### config.mk
export PLATFORM = ihp-sg13g2
export DESIGN_NAME = mem_access_stage
export DESIGN_NICKNAME = d
export VERILOG_FILES = /design/src/rtl/cpu_pkg.sv /design/src/rtl/load_align.sv /design/src/rtl/mem_access_stage.sv
export SDC_FILE = /design/constraint.sdc
export NUM_CORES = 1
export LEC_CHECK = 0
export ABC_AREA = 1
export BUFFER_PORTS_ARGS = -buffer_cell sg13g2_buf_2
export CORE_MARGIN = 22
export CORE_UTILIZATION = 55
export DETAILED_ROUTE_END_ITERATION = 8
export GPL_TIMING_DRIVEN = 0
export PLACE_DENSITY = 0.83
export SETUP_SLACK_MARGIN = 0.4
export SYNTH_ARGS = -nofsm -noshare
export SYNTH_HDL_FRONTEND = slang
export SYNTH_HIERARCHICAL = 1
export SYNTH_SLANG_ARGS = --single-unit
### constraint.sdc
create_clock -name CK_REF -period 2 [get_ports CK_REF]
set_input_delay 0.2 -clock CK_REF [delete_from_list [all_inputs] [get_ports CK_REF]]
set_output_delay 0.2 -clock CK_REF [all_outputs]
set_load 0.02 [all_outputs]
### src/rtl/cpu_pkg.sv
// rtl/cpu_pkg.sv - shared MEM_OP encodings, FSM state and datapath widths
package cpu_pkg;

    localparam int XLEN = 32;
    localparam int RD_W = 5;

    typedef enum logic [3:0] {
        OP_NONE = 4'b0000,
        OP_LB   = 4'b0001,
        OP_LH   = 4'b0010,
        OP_LW   = 4'b0011,
        OP_LBU  = 4'b0100,
        OP_LHU  = 4'b0101,
        OP_SB   = 4'b1001,
        OP_SH   = 4'b1010,
        OP_SW   = 4'b1011
    } mem_op_e;

    typedef enum logic {
        ST_IDLE = 1'b0,
        ST_WAIT = 1'b1
    } state_e;

    function automatic logic is_load(input logic [3:0] op);
        return (op == OP_LB) || (op == OP_LH) || (op == OP_LW) ||
               (op == OP_LBU) || (op == OP_LHU);
    endfunction

    function automatic logic is_store(input logic [3:0] op);
        return (op == OP_SB) || (op == OP_SH) || (op == OP_SW);
    endfunction

    function automatic logic is_half(input logic [3:0] op);
        return (op == OP_LH) || (op == OP_LHU) || (op == OP_SH);
    endfunction

    function automatic logic is_word(input logic [3:0] op);
        return (op == OP_LW) || (op == OP_SW);
    endfunction

endpackage

### src/rtl/load_align.sv
// rtl/load_align.sv - load lane select with sign/zero extension
module load_align
    import cpu_pkg::*;
(
    input  logic [XLEN-1:0] rdata_i,
    input  logic [1:0]      a_i,
    input  logic [3:0]      mem_op_i,
    output logic [XLEN-1:0] data_o
);

    logic [7:0]  byte_v;
    logic [15:0] half_v;

    always_comb begin
        byte_v = rdata_i[{a_i, 3'b000} +: 8];
        half_v = a_i[1] ? rdata_i[31:16] : rdata_i[15:0];
        case (mem_op_i)
            OP_LB:   data_o = {{24{byte_v[7]}}, byte_v};
            OP_LBU:  data_o = {24'd0, byte_v};
            OP_LH:   data_o = {{16{half_v[15]}}, half_v};
            OP_LHU:  data_o = {16'd0, half_v};
            default: data_o = rdata_i;
        endcase
    end

endmodule

### src/rtl/mem_access_stage.sv
// rtl/mem_access_stage.sv - memory access stage, req/ack data port, writeback beat
// Optional: MEM_MISALIGN_TRAP_EN turns misaligned half/word accesses into flagged no-request beats.
module mem_access_stage
    import cpu_pkg::*;
(
    input  logic            CK_REF,
    input  logic            RST_N,
    input  logic            HALT,
    input  logic            IN_VALID,
    output logic            IN_READY,
    input  logic [XLEN-1:0] ALU_RESULT,
    input  logic [XLEN-1:0] STORE_DATA,
    input  logic [3:0]      MEM_OP,
    input  logic [RD_W-1:0] RD_IDX,
    input  logic            WB_EN,
    output logic            DMEM_REQ,
    output logic            DMEM_WE,
    output logic [XLEN-1:0] DMEM_ADDR,
    output logic [3:0]      DMEM_BE,
    output logic [XLEN-1:0] DMEM_WDATA,
    input  logic            DMEM_ACK,
    input  logic [XLEN-1:0] DMEM_RDATA,
    output logic            OUT_VALID,
    output logic [XLEN-1:0] OUT_DATA,
    output logic [RD_W-1:0] OUT_RD,
    output logic            OUT_WB_EN,
    output logic            MISALIGN
);

    state_e            state_q;
    logic              req_q, we_q, ack_pend_q;
    logic [XLEN-1:0]   addr_q, wdata_q, rdata_pend_q;
    logic [3:0]        be_q, op_q;
    logic [1:0]        a_q;
    logic [RD_W-1:0]   rd_q;
    logic              wb_en_q;
    logic              out_valid_q, out_wb_en_q, misalign_q;
    logic [XLEN-1:0]   out_data_q;
    logic [RD_W-1:0]   out_rd_q;

    logic [1:0]        a_raw, a_d;
    logic              trap_d, mem_d;
    logic [3:0]        be_d;
    logic [XLEN-1:0]   wdata_d, load_data, rdata_sel;

    always_comb begin
        a_raw  = ALU_RESULT[1:0];
        mem_d  = is_load(MEM_OP) || is_store(MEM_OP);
        // Without the trap, misaligned low bits are silently cleared
        a_d    = is_word(MEM_OP) ? 2'b00 : is_half(MEM_OP) ? {a_raw[1], 1'b0} : a_raw;
`ifdef MEM_MISALIGN_TRAP_EN
        trap_d = (is_half(MEM_OP) && a_raw[0]) || (is_word(MEM_OP) && (a_raw != 2'b00));
`else
        trap_d = 1'b0;
`endif
        case (MEM_OP)
            OP_SB: begin
                be_d    = 4'b0001 << a_d;
                wdata_d = {4{STORE_DATA[7:0]}};
            end
            OP_SH: begin
                be_d    = a_d[1] ? 4'b1100 : 4'b0011;
                wdata_d = {2{STORE_DATA[15:0]}};
            end
            default: begin
                be_d    = 4'b1111;
                wdata_d = STORE_DATA;
            end
        endcase
    end

    assign rdata_sel = ack_pend_q ? rdata_pend_q : DMEM_RDATA;

    load_align u_load_align (
        .rdata_i  (rdata_sel),
        .a_i      (a_q),
        .mem_op_i (op_q),
        .data_o   (load_data)
    );

    always_ff @(posedge CK_REF) begin
        if (!RST_N) begin
            state_q      <= ST_IDLE;
            req_q        <= 1'b0;
            we_q         <= 1'b0;
            ack_pend_q   <= 1'b0;
            addr_q       <= '0;
            wdata_q      <= '0;
            rdata_pend_q <= '0;
            be_q         <= '0;
            op_q         <= '0;
            a_q          <= '0;
            rd_q         <= '0;
            wb_en_q      <= 1'b0;
            out_valid_q  <= 1'b0;
            out_wb_en_q  <= 1'b0;
            misalign_q   <= 1'b0;
            out_data_q   <= '0;
            out_rd_q     <= '0;
        end else if (HALT) begin
            // Frozen, except an ack arriving now is banked so the request is not lost
            if (state_q == ST_WAIT && DMEM_ACK && !ack_pend_q) begin
                ack_pend_q   <= 1'b1;
                rdata_pend_q <= DMEM_RDATA;
                req_q        <= 1'b0;
            end
        end else begin
            out_valid_q <= 1'b0;
            case (state_q)
                ST_IDLE: begin
                    if (IN_VALID) begin
                        if (mem_d && !trap_d) begin
                            state_q <= ST_WAIT;
                            req_q   <= 1'b1;
                            we_q    <= is_store(MEM_OP);
                            addr_q  <= {ALU_RESULT[XLEN-1:2], 2'b00};
                            be_q    <= be_d;
                            wdata_q <= wdata_d;
                            op_q    <= MEM_OP;
                            a_q     <= a_d;
                            rd_q    <= RD_IDX;
                            wb_en_q <= WB_EN;
                        end else begin
                            out_valid_q <= 1'b1;
                            out_data_q  <= ALU_RESULT;
                            out_rd_q    <= RD_IDX;
                            out_wb_en_q <= WB_EN && !trap_d;
                            misalign_q  <= trap_d;
                        end
                    end
                end
                ST_WAIT: begin
                    if (DMEM_ACK || ack_pend_q) begin
                        state_q     <= ST_IDLE;
                        req_q       <= 1'b0;
                        ack_pend_q  <= 1'b0;
                        out_valid_q <= 1'b1;
                        out_data_q  <= we_q ? '0 : load_data;
                        out_rd_q    <= rd_q;
                        out_wb_en_q <= wb_en_q && !we_q;
                        misalign_q  <= 1'b0;
                    end
                end
                default: state_q <= ST_IDLE;
            endcase
        end
    end

    assign IN_READY   = RST_N && (state_q == ST_IDLE) && !HALT;
    assign DMEM_REQ   = req_q;
    assign DMEM_WE    = we_q;
    assign DMEM_ADDR  = addr_q;
    assign DMEM_BE    = be_q;
    assign DMEM_WDATA = wdata_q;
    assign OUT_VALID  = out_valid_q;
    assign OUT_DATA   = out_data_q;
    assign OUT_RD     = out_rd_q;
    assign OUT_WB_EN  = out_wb_en_q;
    assign MISALIGN   = misalign_q;

endmodule
==> run metrics, run 1 <==
Tapcell Cnt=0; FF-to-FF setup slack=0.21 ns; reg-to-reg endpoint=OUT_DATA[24]; worst path cell trace=buf_8, buf_16, buf_16, buf_1, nor2_2, a21oi_2, nand2_2, o21ai_1, o21ai_1, nor2_2, a21oi_2, buf_1, buf_2, nand2_2, a22oi_1, nor2b_2, nor3_2; Die W=209 um; max-fanout violation count=1; Clock H-tree levels=5; switch share=0.198; sequential fraction of design power=0.494; total track usage=0.134; Mapped Avg Cell Area=14.7 um^2; Tightest Pin Transition=0.275 ns; Metal2 Track Usage GR=0.330; CTS Sinks=153; TNS Setup=0 ns; post-synthesis cell area=15000 um^2; input/output buffers=215; final-stage net count=1664; placed wire-length estimate=33.9 mm; fin worst setup slack=0.213 ns; Worst setup EP type=flop; I/O pins=222; max_slew headroom=0.890; Vias=9093; min Tclk post-route=1.79 ns; first-pass GRT wire length=66.4 mm; Worst path slowest cell=dfrbpq_2; R2R depth=17; gr ovfl total=0; status=finished, violations left; Worst Hold Depth=3; Final Skew=0.00735 ns; # setup viols final=0; Setup WS pre-CTS=-0.293 ns; post-synthesis cell count=1018; CTS root buffer=buf_8; first-pass detailed-route iteration total=5; Tcrit/Tclk final=0.894; multi-input logic area=6290 um^2; VDD IR max=9.50 mV; CTS Buffer Depth=3; Core Area=26800 um^2; initial antenna violation count=0; via count of the first global-routing pass=9048; Yosys Warn Count=4; GR Util Metal3=0.209; WP data arrival=2.03 ns; latest clock arrival within the worst-skew pair=0.37 ns; area of all sequential standard cells=7500 um^2; type of origin of the critical path=flop; CTS tree=done; violated checks=fanout limit; Most Crowded Layer GR=Metal2; post-route ant nets=0; Clk pin slew, worst setup/hold paths=0.03 ns; Hold EP=rd_q[0]; Sw Pwr=1.76 mW; area leader, netlist=dfrbpq_1; Synth area leaders=dfrbpq_1, a21oi_1, o21ai_1; Hold Vio Cnt, Final=0; slowest stage delay, CP=0.18 ns; worst endpoint required time=2.25 ns; Initial Util=0.560; Min-Delay Startpoint=RD_IDX[0]; Setup Crit Path Kind=reg -> reg; Pint=7.13 mW; DR WL/cell=29.4 um; detailed-route wire length=45.7 mm; area share of the leading cell type in the synthesized netlist=0.500; die area=43700 um^2; grt Metal4 use=0.0120; area delta synth->final=41.1%; Leak=524 nW; Core Rows=43; largest net degree at the start of global routing=17; clock buffer count from CTS=49; maxcap violations=0; die height=209 um; sequential-to-total area share from yosys stat=0.500; Netlist cell types=26; fillers=1090; Setup crit start=ack_pend_q; routability cong.=0.600; post-route DRC violation count=0; combinational power share=0.115; Pwr Density=420 nW/um^2; vias per std cell=5.84; share of post-route cells with drive strength above 1=0.275; DRT iter0 DRCs=653; Slew Limit Fails=0; clock power share=0.391; CP max FO=5; Seq cells post-synth=153; diodes inserted=0; reg2reg start=ack_pend_q; Hold Crit Class=in -> reg; RSZ-0062 raised after global routing=yes; Fmax=559 MHz
## worst max-delay path by stage
| stage | endpoint | slack [ns] | cells after the start |
|---|---|---|---|
| 6_report | OUT_DATA[24] | 0.21 | 17 |
| 5_1_grt | OUT_DATA[15] | 0.14 | 20 |
| 4_1_cts | OUT_DATA[27] | 0.31 | 17 |
| 3_5_place_dp | OUT_DATA[22] | -0.29 | 16 |
| 3_3_place_gp | OUT_DATA[27] | -0.02 | 14 |
| 2_1_floorplan | OUT_DATA[22] | 0.41 | 14 |
## layout by cell type (no fill, tap or decap), types with 4 or more instances in the layout
| cell | Yosys | final |
|---|---|---|
| dlygate4sd3_1 | 0 | 15 |
| nor3_2 | 20 | 24 |
| nor2b_2 | 10 | 24 |
| mux2_1 | 7 | 7 |
| nand2b_1 | 4 | 4 |
| inv_1 | 95 | 101 |
| tiehi | 1 | 153 |
| nor2_1 | 98 | 95 |
| a21oi_1 | 154 | 144 |
| nand2_1 | 128 | 122 |
| nor3_1 | 21 | 17 |
| o21ai_1 | 126 | 126 |
| nor2b_1 | 29 | 15 |
| nand2_2 | 15 | 21 |
| buf_1 | 46 | 111 |
| dfrbpq_1 | 153 | 152 |
| nor2_2 | 4 | 7 |
| buf_4 | 7 | 13 |
| buf_2 | 22 | 254 |
| a22oi_1 | 33 | 33 |
| buf_16 | 0 | 22 |
| a21oi_2 | 1 | 11 |
| buf_8 | 7 | 46 |
| nand3_1 | 31 | 31 |
## stage by stage
| stage | util | hold WS (ns) | power, mW | std cells | area (um^2) |
|---|---|---|---|---|---|
| after global routing | 0.790 | 0.00162 | 9.12 | 1558 | 21100 |
| after CTS | 0.781 | 0.000591 | 8.81 | 1553 | 20900 |
| after detailed placement | 0.694 | 0.277 | 5.32 | 1458 | 18600 |
| after floorplan | - | 0.266 | 4.94 | 1172 | 16100 |
| final | 0.790 | 0.0223 | 8.89 | 1558 | 21100 |
| after global placement | 0.675 | 0.276 | 5.26 | 1387 | 18100 |
## cells in the mapped netlist
master,number
nor3_2,20
tiehi,1
a22oi_1,33
inv_1,95
nor2_2,4
buf_2,22
a21oi_1,154
mux2_1,7
nand3_1,31
buf_4,7
buf_1,46
tielo,1
nor3_1,21
a21oi_2,1
nand2_2,15
nand2_1,128
inv_2,3
nor2b_2,10
o21ai_1,126
dfrbpq_1,153
nand2b_1,4
nand4_1,1
nor2_1,98
buf_8,7
nor2b_1,29
inv_8,1
## routing by layer
layer   routed length, um  vias up
Metal5                 13        -
Metal4               3670        4
Metal3              19900      508
Metal2              22100     4178
Metal1                  -     4403
## logic make-up (layout without fill, tap and decap cells)
logic type	after synthesis	count (layout)	share of synthesized area
mux	7	7	0.00847
simple gates	361	361	0.206
other cells	2	156	0.000968
compound gates	314	314	0.194
buf+inv	181	567	0.0905
flops	153	153	0.500
## sequential cells by signal, summed over array words and instances (netlist names)
| signal | count |
|---|---|
| DMEM_ADDR | 30 |
| DMEM_BE | 4 |
| DMEM_REQ | 1 |
| DMEM_WDATA | 32 |
| DMEM_WE | 1 |
| OUT_DATA | 32 |
| OUT_RD | 5 |
| OUT_VALID | 1 |
| OUT_WB_EN | 1 |
| a_q | 2 |
| ack_pend_q | 1 |
| op_q | 4 |
| rd_q | 5 |
| rdata_pend_q | 32 |
| state_q | 1 |
| wb_en_q | 1 |
## power by group through the flow
stage | logic (mW) | clock network, mW | registers [mW]
after floorplan | 0.452 | 0 | 4.48
after global placement | 0.843 | 0 | 4.42
after detailed placement | 0.893 | 0 | 4.42
after CTS | 0.957 | 3.46 | 4.39
after global routing | 1.10 | 3.63 | 4.40
final | 1.02 | 3.48 | 4.39
## critical path: cells and delay by family, from the launching register on
family | cells | cell delay, ns
AO/OA/AOI/OAI | 5 | 0.53
flip-flops | 1 | 0.18
buffers and inverters | 6 | 0.51
AND/OR/NAND/NOR | 6 | 0.43
## layout make-up
| class | instances | share of cell area |
|---|---|---|
| repair buffers | 330 | 0.152 |
| tie cells | 156 | 0.0535 |
| clock inverters | 7 | 0.00180 |
| multi-input cells | 682 | 0.297 |
| clock buffers | 49 | 0.0711 |
| inverters | 99 | 0.0266 |
| plain buffers | 82 | 0.0433 |
| flip-flops and latches | 153 | 0.355 |
## timing repair
item                                    in CTS  in global routing
endpoints found under the setup margin      58                 68
endpoints found under the hold margin       14                  1
hold buffers                                14                  1
pin swaps                                   23                 27
setup buffers                               25                  4
resized for setup                           52                 45
Power figures use the tool's default switching activity.
==> run 2: changes to the inputs <==
--- a/config.mk
+++ b/config.mk
@@ -9,2 +9,3 @@
 export BUFFER_PORTS_ARGS = -buffer_cell sg13g2_buf_2
+export CORE_ASPECT_RATIO = 0.75
 export CORE_MARGIN = 22
--- a/constraint.sdc
+++ b/constraint.sdc
@@ -3,2 +3,2 @@
 set_output_delay 0.2 -clock CK_REF [all_outputs]
-set_load 0.02 [all_outputs]
+set_load 0.1 [all_outputs]
==> run metrics, run 2 (synthesis gave the netlist of run 1 again) <==
status=finished, violations left; Hold Crit Class=in -> reg; Tapcell Cnt=0 (unchanged); initial antenna violation count=0 (unchanged); final-stage net count=1679 (+0.90%); Core Area=26600 um^2 (-0.66%); clock buffer count from CTS=49 (unchanged); Fin Hold WS=0.0235 ns (+0.00120 ns); max-fanout violation count=1 (unchanged); Slew Limit Fails=0 (unchanged); DP Cell Count=1459 (+0.069%); Leak=502 nW (-4.0%); RSZ-0062 raised after global routing=yes; Clk pin slew, worst setup/hold paths=0.03 ns (about the same); TNS Setup=0 ns (unchanged); gr ovfl total=0 (unchanged); total track usage=0.134 (+0.000151); share of post-route cells with drive strength above 1=0.271 (-0.00389); Tightest Pin Transition=0.302 ns (+0.0265 ns); Worst Hold Depth=3 (unchanged); Finished Layout Cells=1573 (+0.96%); min Tclk post-route=1.74 ns (-0.0460 ns); reg2reg start=ack_pend_q; type of origin of the critical path=flop; reg-to-reg endpoint=OUT_DATA[29]; diodes inserted=0 (unchanged); area delta synth->final=41.9%; die height=187 um (-11%); Hold EP=DMEM_WDATA[14]; largest net degree at the start of global routing=17 (unchanged); Min-Delay Startpoint=STORE_DATA[14]; violated checks=fanout limit; CP most frequent cell=buf_16; Hold Vio Cnt, Final=0 (unchanged); commonest non-fill, non-tap cell in the layout=buf_2; Tcrit/Tclk final=0.871 (-0.0230); Final Skew=0.00716 ns (-0.000197 ns); WP data arrival=1.99 ns (-0.04 ns); CP bufs+invs=7 (+1); max_slew headroom=0.880 (-0.0106); CTS Sinks=153 (unchanged); Pwr Density=437 nW/um^2 (+3.9%); Vias=9071 (-0.24%); maxcap violations=0 (unchanged); VDD IR max=4.83 mV (-49%); slowest stage delay, CP=0.19 ns (about the same); FF-to-FF setup slack=0.26 ns (+0.05 ns); Worst setup EP type=flop; post-route ant nets=0 (unchanged); Initial Util=0.564 (+0.00371); Die W=235 um (+12%); via count of the first global-routing pass=8979 (-0.76%); fin worst setup slack=0.259 ns (+0.0460 ns); CTS tree=done; first-pass GRT wire length=65.7 mm (-1.0%); Core Rows=37 (-14%); CP top delay family=compound AO/OA/AOI/OAI gates; die area=43900 um^2 (+0.35%); CTS root buffer=buf_8; DR WL/cell=29.0 um (-1.3%); latest clock arrival within the worst-skew pair=0.37 ns (about the same); CTS Buffer Depth=3 (unchanged); Setup Crit Path Kind=reg -> reg; commonest cells after routing, fill and taps aside=buf_2, tiehi, dfrbpq_1; I/O pins=222 (unchanged); DRT iter0 DRCs=785 (+20%); Clock H-tree levels=5 (unchanged); Worst path slowest cell=dfrbpq_2; Fmax=574 MHz (+2.6%); post-route DRC violation count=0 (unchanged); # setup viols final=0 (unchanged); CP max FO=6 (+1); worst endpoint required time=2.25 ns (about the same); vias per std cell=5.77 (-1.2%); placed wire-length estimate=35.0 mm (+3.2%); first-pass detailed-route iteration total=5 (unchanged); fillers=1105 (+1.4%); Tot Pwr=9.29 mW (+4.5%); routability cong.=0.554 (-7.6%); worst path cell trace=buf_8, buf_16, buf_16, buf_16, nor2_2, a21oi_2, inv_2, o21ai_1, o21ai_1, nor2_2, a21oi_2, buf_8, buf_2, nand2_2, a22oi_1, nor2b_2, nor3_2; Setup WS pre-CTS=-0.363 ns (-0.0694 ns); R2R depth=17 (unchanged); input/output buffers=215 (unchanged); detailed-route wire length=45.6 mm (-0.30%)
-- run 2: how the worst max path moves through the flow --
stage | slack, ns | start | end | cells past startpoint
3_3_place_gp | 0.05 | ack_pend_q | OUT_DATA[27] | 14
3_5_place_dp | -0.36 | ack_pend_q | OUT_DATA[22] | 17
2_1_floorplan | 0.41 | ack_pend_q | OUT_DATA[22] | 14
6_report | 0.26 | ack_pend_q | OUT_DATA[29] | 17
5_1_grt | 0.22 | ack_pend_q | OUT_DATA[15] | 19
4_1_cts | 0.34 | ack_pend_q | OUT_DATA[21] | 17
-- run 2: cell type report --
type	instances	area, um^2	area share
tie cells	156	1130	0.0532
multi-input cells	682	6250	0.294
clock inverters	7	38.1	0.00179
flip-flops and latches	153	7500	0.353
clock buffers	49	1500	0.0707
inverters	99	564	0.0265
repair buffers	345	3360	0.158
plain buffers	82	918	0.0432
-- run 2: power by group --
part           switching, mW  internal [mW]
Clock                   1.11           2.38
Sequential            0.0507           4.34
Combinational          0.984          0.420
-- run 2: stage by stage --
step                cell area [um^2]  utilization
floorplan                      16100            -
global placement               18100        0.679
detailed placement             18600        0.699
CTS                            21000        0.789
global route                   21300        0.800
finish                         21300        0.800
-- run 2: worst register-to-register path: stages, from the launching register on --
cell	delay (ns)
dfrbpq_2	0.19
buf_8	0.08
buf_16	0.07
buf_16	0.07
buf_16	0.07
nor2_2	0.05
a21oi_2	0.05
inv_2	0.04
o21ai_1	0.09
o21ai_1	0.17
nor2_2	0.07
a21oi_2	0.12
buf_8	0.11
buf_2	0.08
nand2_2	0.06
a22oi_1	0.10
nor2b_2	0.14
nor3_2	0.05
-- run 2: what timing repair did --
action / in CTS / in global routing
resized for setup: 70 / 35
setup endpoints to repair: 94 / 91
pin swaps: 18 / 17
endpoints found under the hold margin: 17 / 2
hold buffers: 17 / 2
setup buffers: 24 / 15
-- run 2: per-layer routing --
layer	up-vias	global-route usage	wire (um)
Metal2	4133	0.318	21800
Metal4	20	0.00329	2480
Metal3	471	0.227	21200
Metal5	-	0	136
Metal1	4447	-	-
==> run 3: changes to the inputs <==
==> constraint.sdc (replaced) <==
create_clock -name CK_REF -period 2 [get_ports CK_REF]
set_input_delay 0.4 -clock CK_REF [delete_from_list [all_inputs] [get_ports CK_REF]]
set_output_delay 0.4 -clock CK_REF [all_outputs]
set_load 0.1 [all_outputs]
==> run metrics, run 3 (synthesis gave the netlist of run 1 again) <==
R2R depth=16 (-1); CTS Sinks=153 (unchanged); I/O pins=222 (unchanged); Vias=8640 (-4.8%); DP Cell Count=1459 (unchanged); Tightest Pin Transition=0.292 ns (-0.00965 ns); Leak=517 nW (+2.9%); clock buffer count from CTS=49 (unchanged); diodes inserted=0 (unchanged); WP data arrival=1.92 ns (-0.07 ns); VDD IR max=11.4 mV (+140%); CTS Buffer Depth=3 (unchanged); total track usage=0.129 (-0.00572); Slew Limit Fails=0 (unchanged); gr ovfl total=0 (unchanged); final-stage net count=1650 (-1.7%); vias per std cell=5.60 (-3.0%); latest clock arrival within the worst-skew pair=0.38 ns (about the same); Hold EP=DMEM_WDATA[25]; Setup Crit Path Kind=reg -> reg; Worst setup EP type=flop; Setup crit start=ack_pend_q; Finished Layout Cells=1544 (-1.8%); first-pass detailed-route iteration total=4 (-1); reg-to-reg endpoint=OUT_DATA[10]; RSZ-0062 raised after global routing=yes; routability cong.=0.556 (+0.29%); Hold Vio Cnt, Final=0 (unchanged); Tapcell Cnt=0 (unchanged); Hold Crit Class=in -> reg; # setup viols final=0 (unchanged); reg2reg start=ack_pend_q; Core Rows=37 (unchanged); FF-to-FF setup slack=0.33 ns (+0.07 ns); Min-Delay Startpoint=STORE_DATA[25]; CP max FO=8 (+2); Clk pin slew, worst setup/hold paths=0.03 ns (about the same); detailed-route wire length=43.7 mm (-4.2%); input/output buffers=215 (unchanged); die height=187 um (unchanged); Tcrit/Tclk final=0.833 (-0.0374); die area=43900 um^2 (unchanged); maxcap violations=0 (unchanged); area delta synth->final=39.5%; first-pass GRT wire length=63.3 mm (-3.7%); Final Skew=0.0196 ns (+0.0124 ns); max_slew headroom=0.884 (+0.00385); post-route DRC violation count=0 (unchanged); DR WL/cell=28.3 um (-2.4%); initial antenna violation count=0 (unchanged); Die W=235 um (unchanged); Worst Hold Depth=3 (unchanged); fillers=1126 (+1.9%); Fmax=600 MHz (+4.5%); TNS Setup=0 ns (unchanged); status=finished, violations left; violated checks=fanout limit; CTS root buffer=buf_8; Initial Util=0.564 (unchanged); post-route design area=20900 um^2 (-1.7%); min Tclk post-route=1.67 ns (-0.0748 ns); DRT iter0 DRCs=525 (-33%); worst endpoint required time=2.25 ns (about the same); type of origin of the critical path=flop; max-fanout violation count=1 (unchanged); largest net degree at the start of global routing=17 (unchanged); placed wire-length estimate=34.6 mm (-1.2%); share of post-route cells with drive strength above 1=0.272 (+0.00120); Fin Hold WS=0.209 ns (+0.185 ns); hold_buf cts=0 (-17); Clock H-tree levels=5 (unchanged); CTS tree=done; post-route ant nets=0 (unchanged); commonest cells after routing, fill and taps aside=buf_2, dfrbpq_1, tiehi; Pwr Density=441 nW/um^2 (+0.91%); Core Area=26600 um^2 (unchanged); commonest non-fill, non-tap cell in the layout=buf_2; post-place instance area=18600 um^2 (about the same); via count of the first global-routing pass=8770 (-2.3%)
==> run 3: area by class of cell <==
| class | instances | area (um^2) | area share |
|---|---|---|---|
| clock inverters | 7 | 38.1 | 0.00182 |
| flip-flops and latches | 153 | 7500 | 0.359 |
| multi-input cells | 682 | 6250 | 0.299 |
| repair buffers | 316 | 2960 | 0.142 |
| clock buffers | 49 | 1500 | 0.0719 |
| tie cells | 156 | 1130 | 0.0542 |
| inverters | 99 | 564 | 0.0270 |
| plain buffers | 82 | 962 | 0.0460 |
==> run 3: how the worst max path moves through the flow <==
| stage | endpoint | slack, ns | cells past startpoint |
|---|---|---|---|
| floorplan | IN_READY | 0.39 | 5 |
| global placement | OUT_DATA[29] | 0.05 | 14 |
| detailed placement | OUT_DATA[22] | -0.27 | 17 |
| CTS | OUT_DATA[22] | 0.39 | 16 |
| global route | OUT_DATA[10] | 0.30 | 16 |
| finish | OUT_DATA[10] | 0.33 | 16 |
==> run 3: routing by layer <==
layer   global-route usage  routed length, um  part of all wire
Metal2               0.298              20900              0.48
Metal3               0.222              20900              0.48
Metal4             0.00339               1840             0.042
Metal5                   0                 19           0.00043
==> run 3: through the flow <==
step                       util  worst slack (ns)  total power, mW
final                     0.786             0.333             9.22
after global routing      0.786             0.300             9.44
after CTS                 0.780             0.389             9.17
after detailed placement  0.699            -0.270             5.69
after global placement    0.680            0.0546             5.64
after floorplan               -             0.390             5.31
==> run 3: what timing repair did <==
action,in CTS,in global routing
cloned,0,0
endpoints found under the setup margin,70,64
resized for setup,68,27
pin swaps,10,19
setup buffers,21,8
==> run 3: power breakdown <==
group	internal (mW)	total [mW]	switching, mW
combinational	0.397	1.37	0.969
sequential	4.34	4.39	0.0489
clock	2.38	3.46	1.08
==> run 3: critical path, cell delays in order (launching register included) <==
cell	delay (ns)
dfrbpq_1	0.18
buf_8	0.08
buf_16	0.07
buf_16	0.07
buf_2	0.09
a21oi_2	0.09
a21oi_1	0.10
o21ai_1	0.06
o21ai_1	0.07
nor2_2	0.08
buf_1	0.08
buf_2	0.08
inv_4	0.05
nand3_1	0.10
a22oi_1	0.13
nor2b_2	0.15
nor3_2	0.05
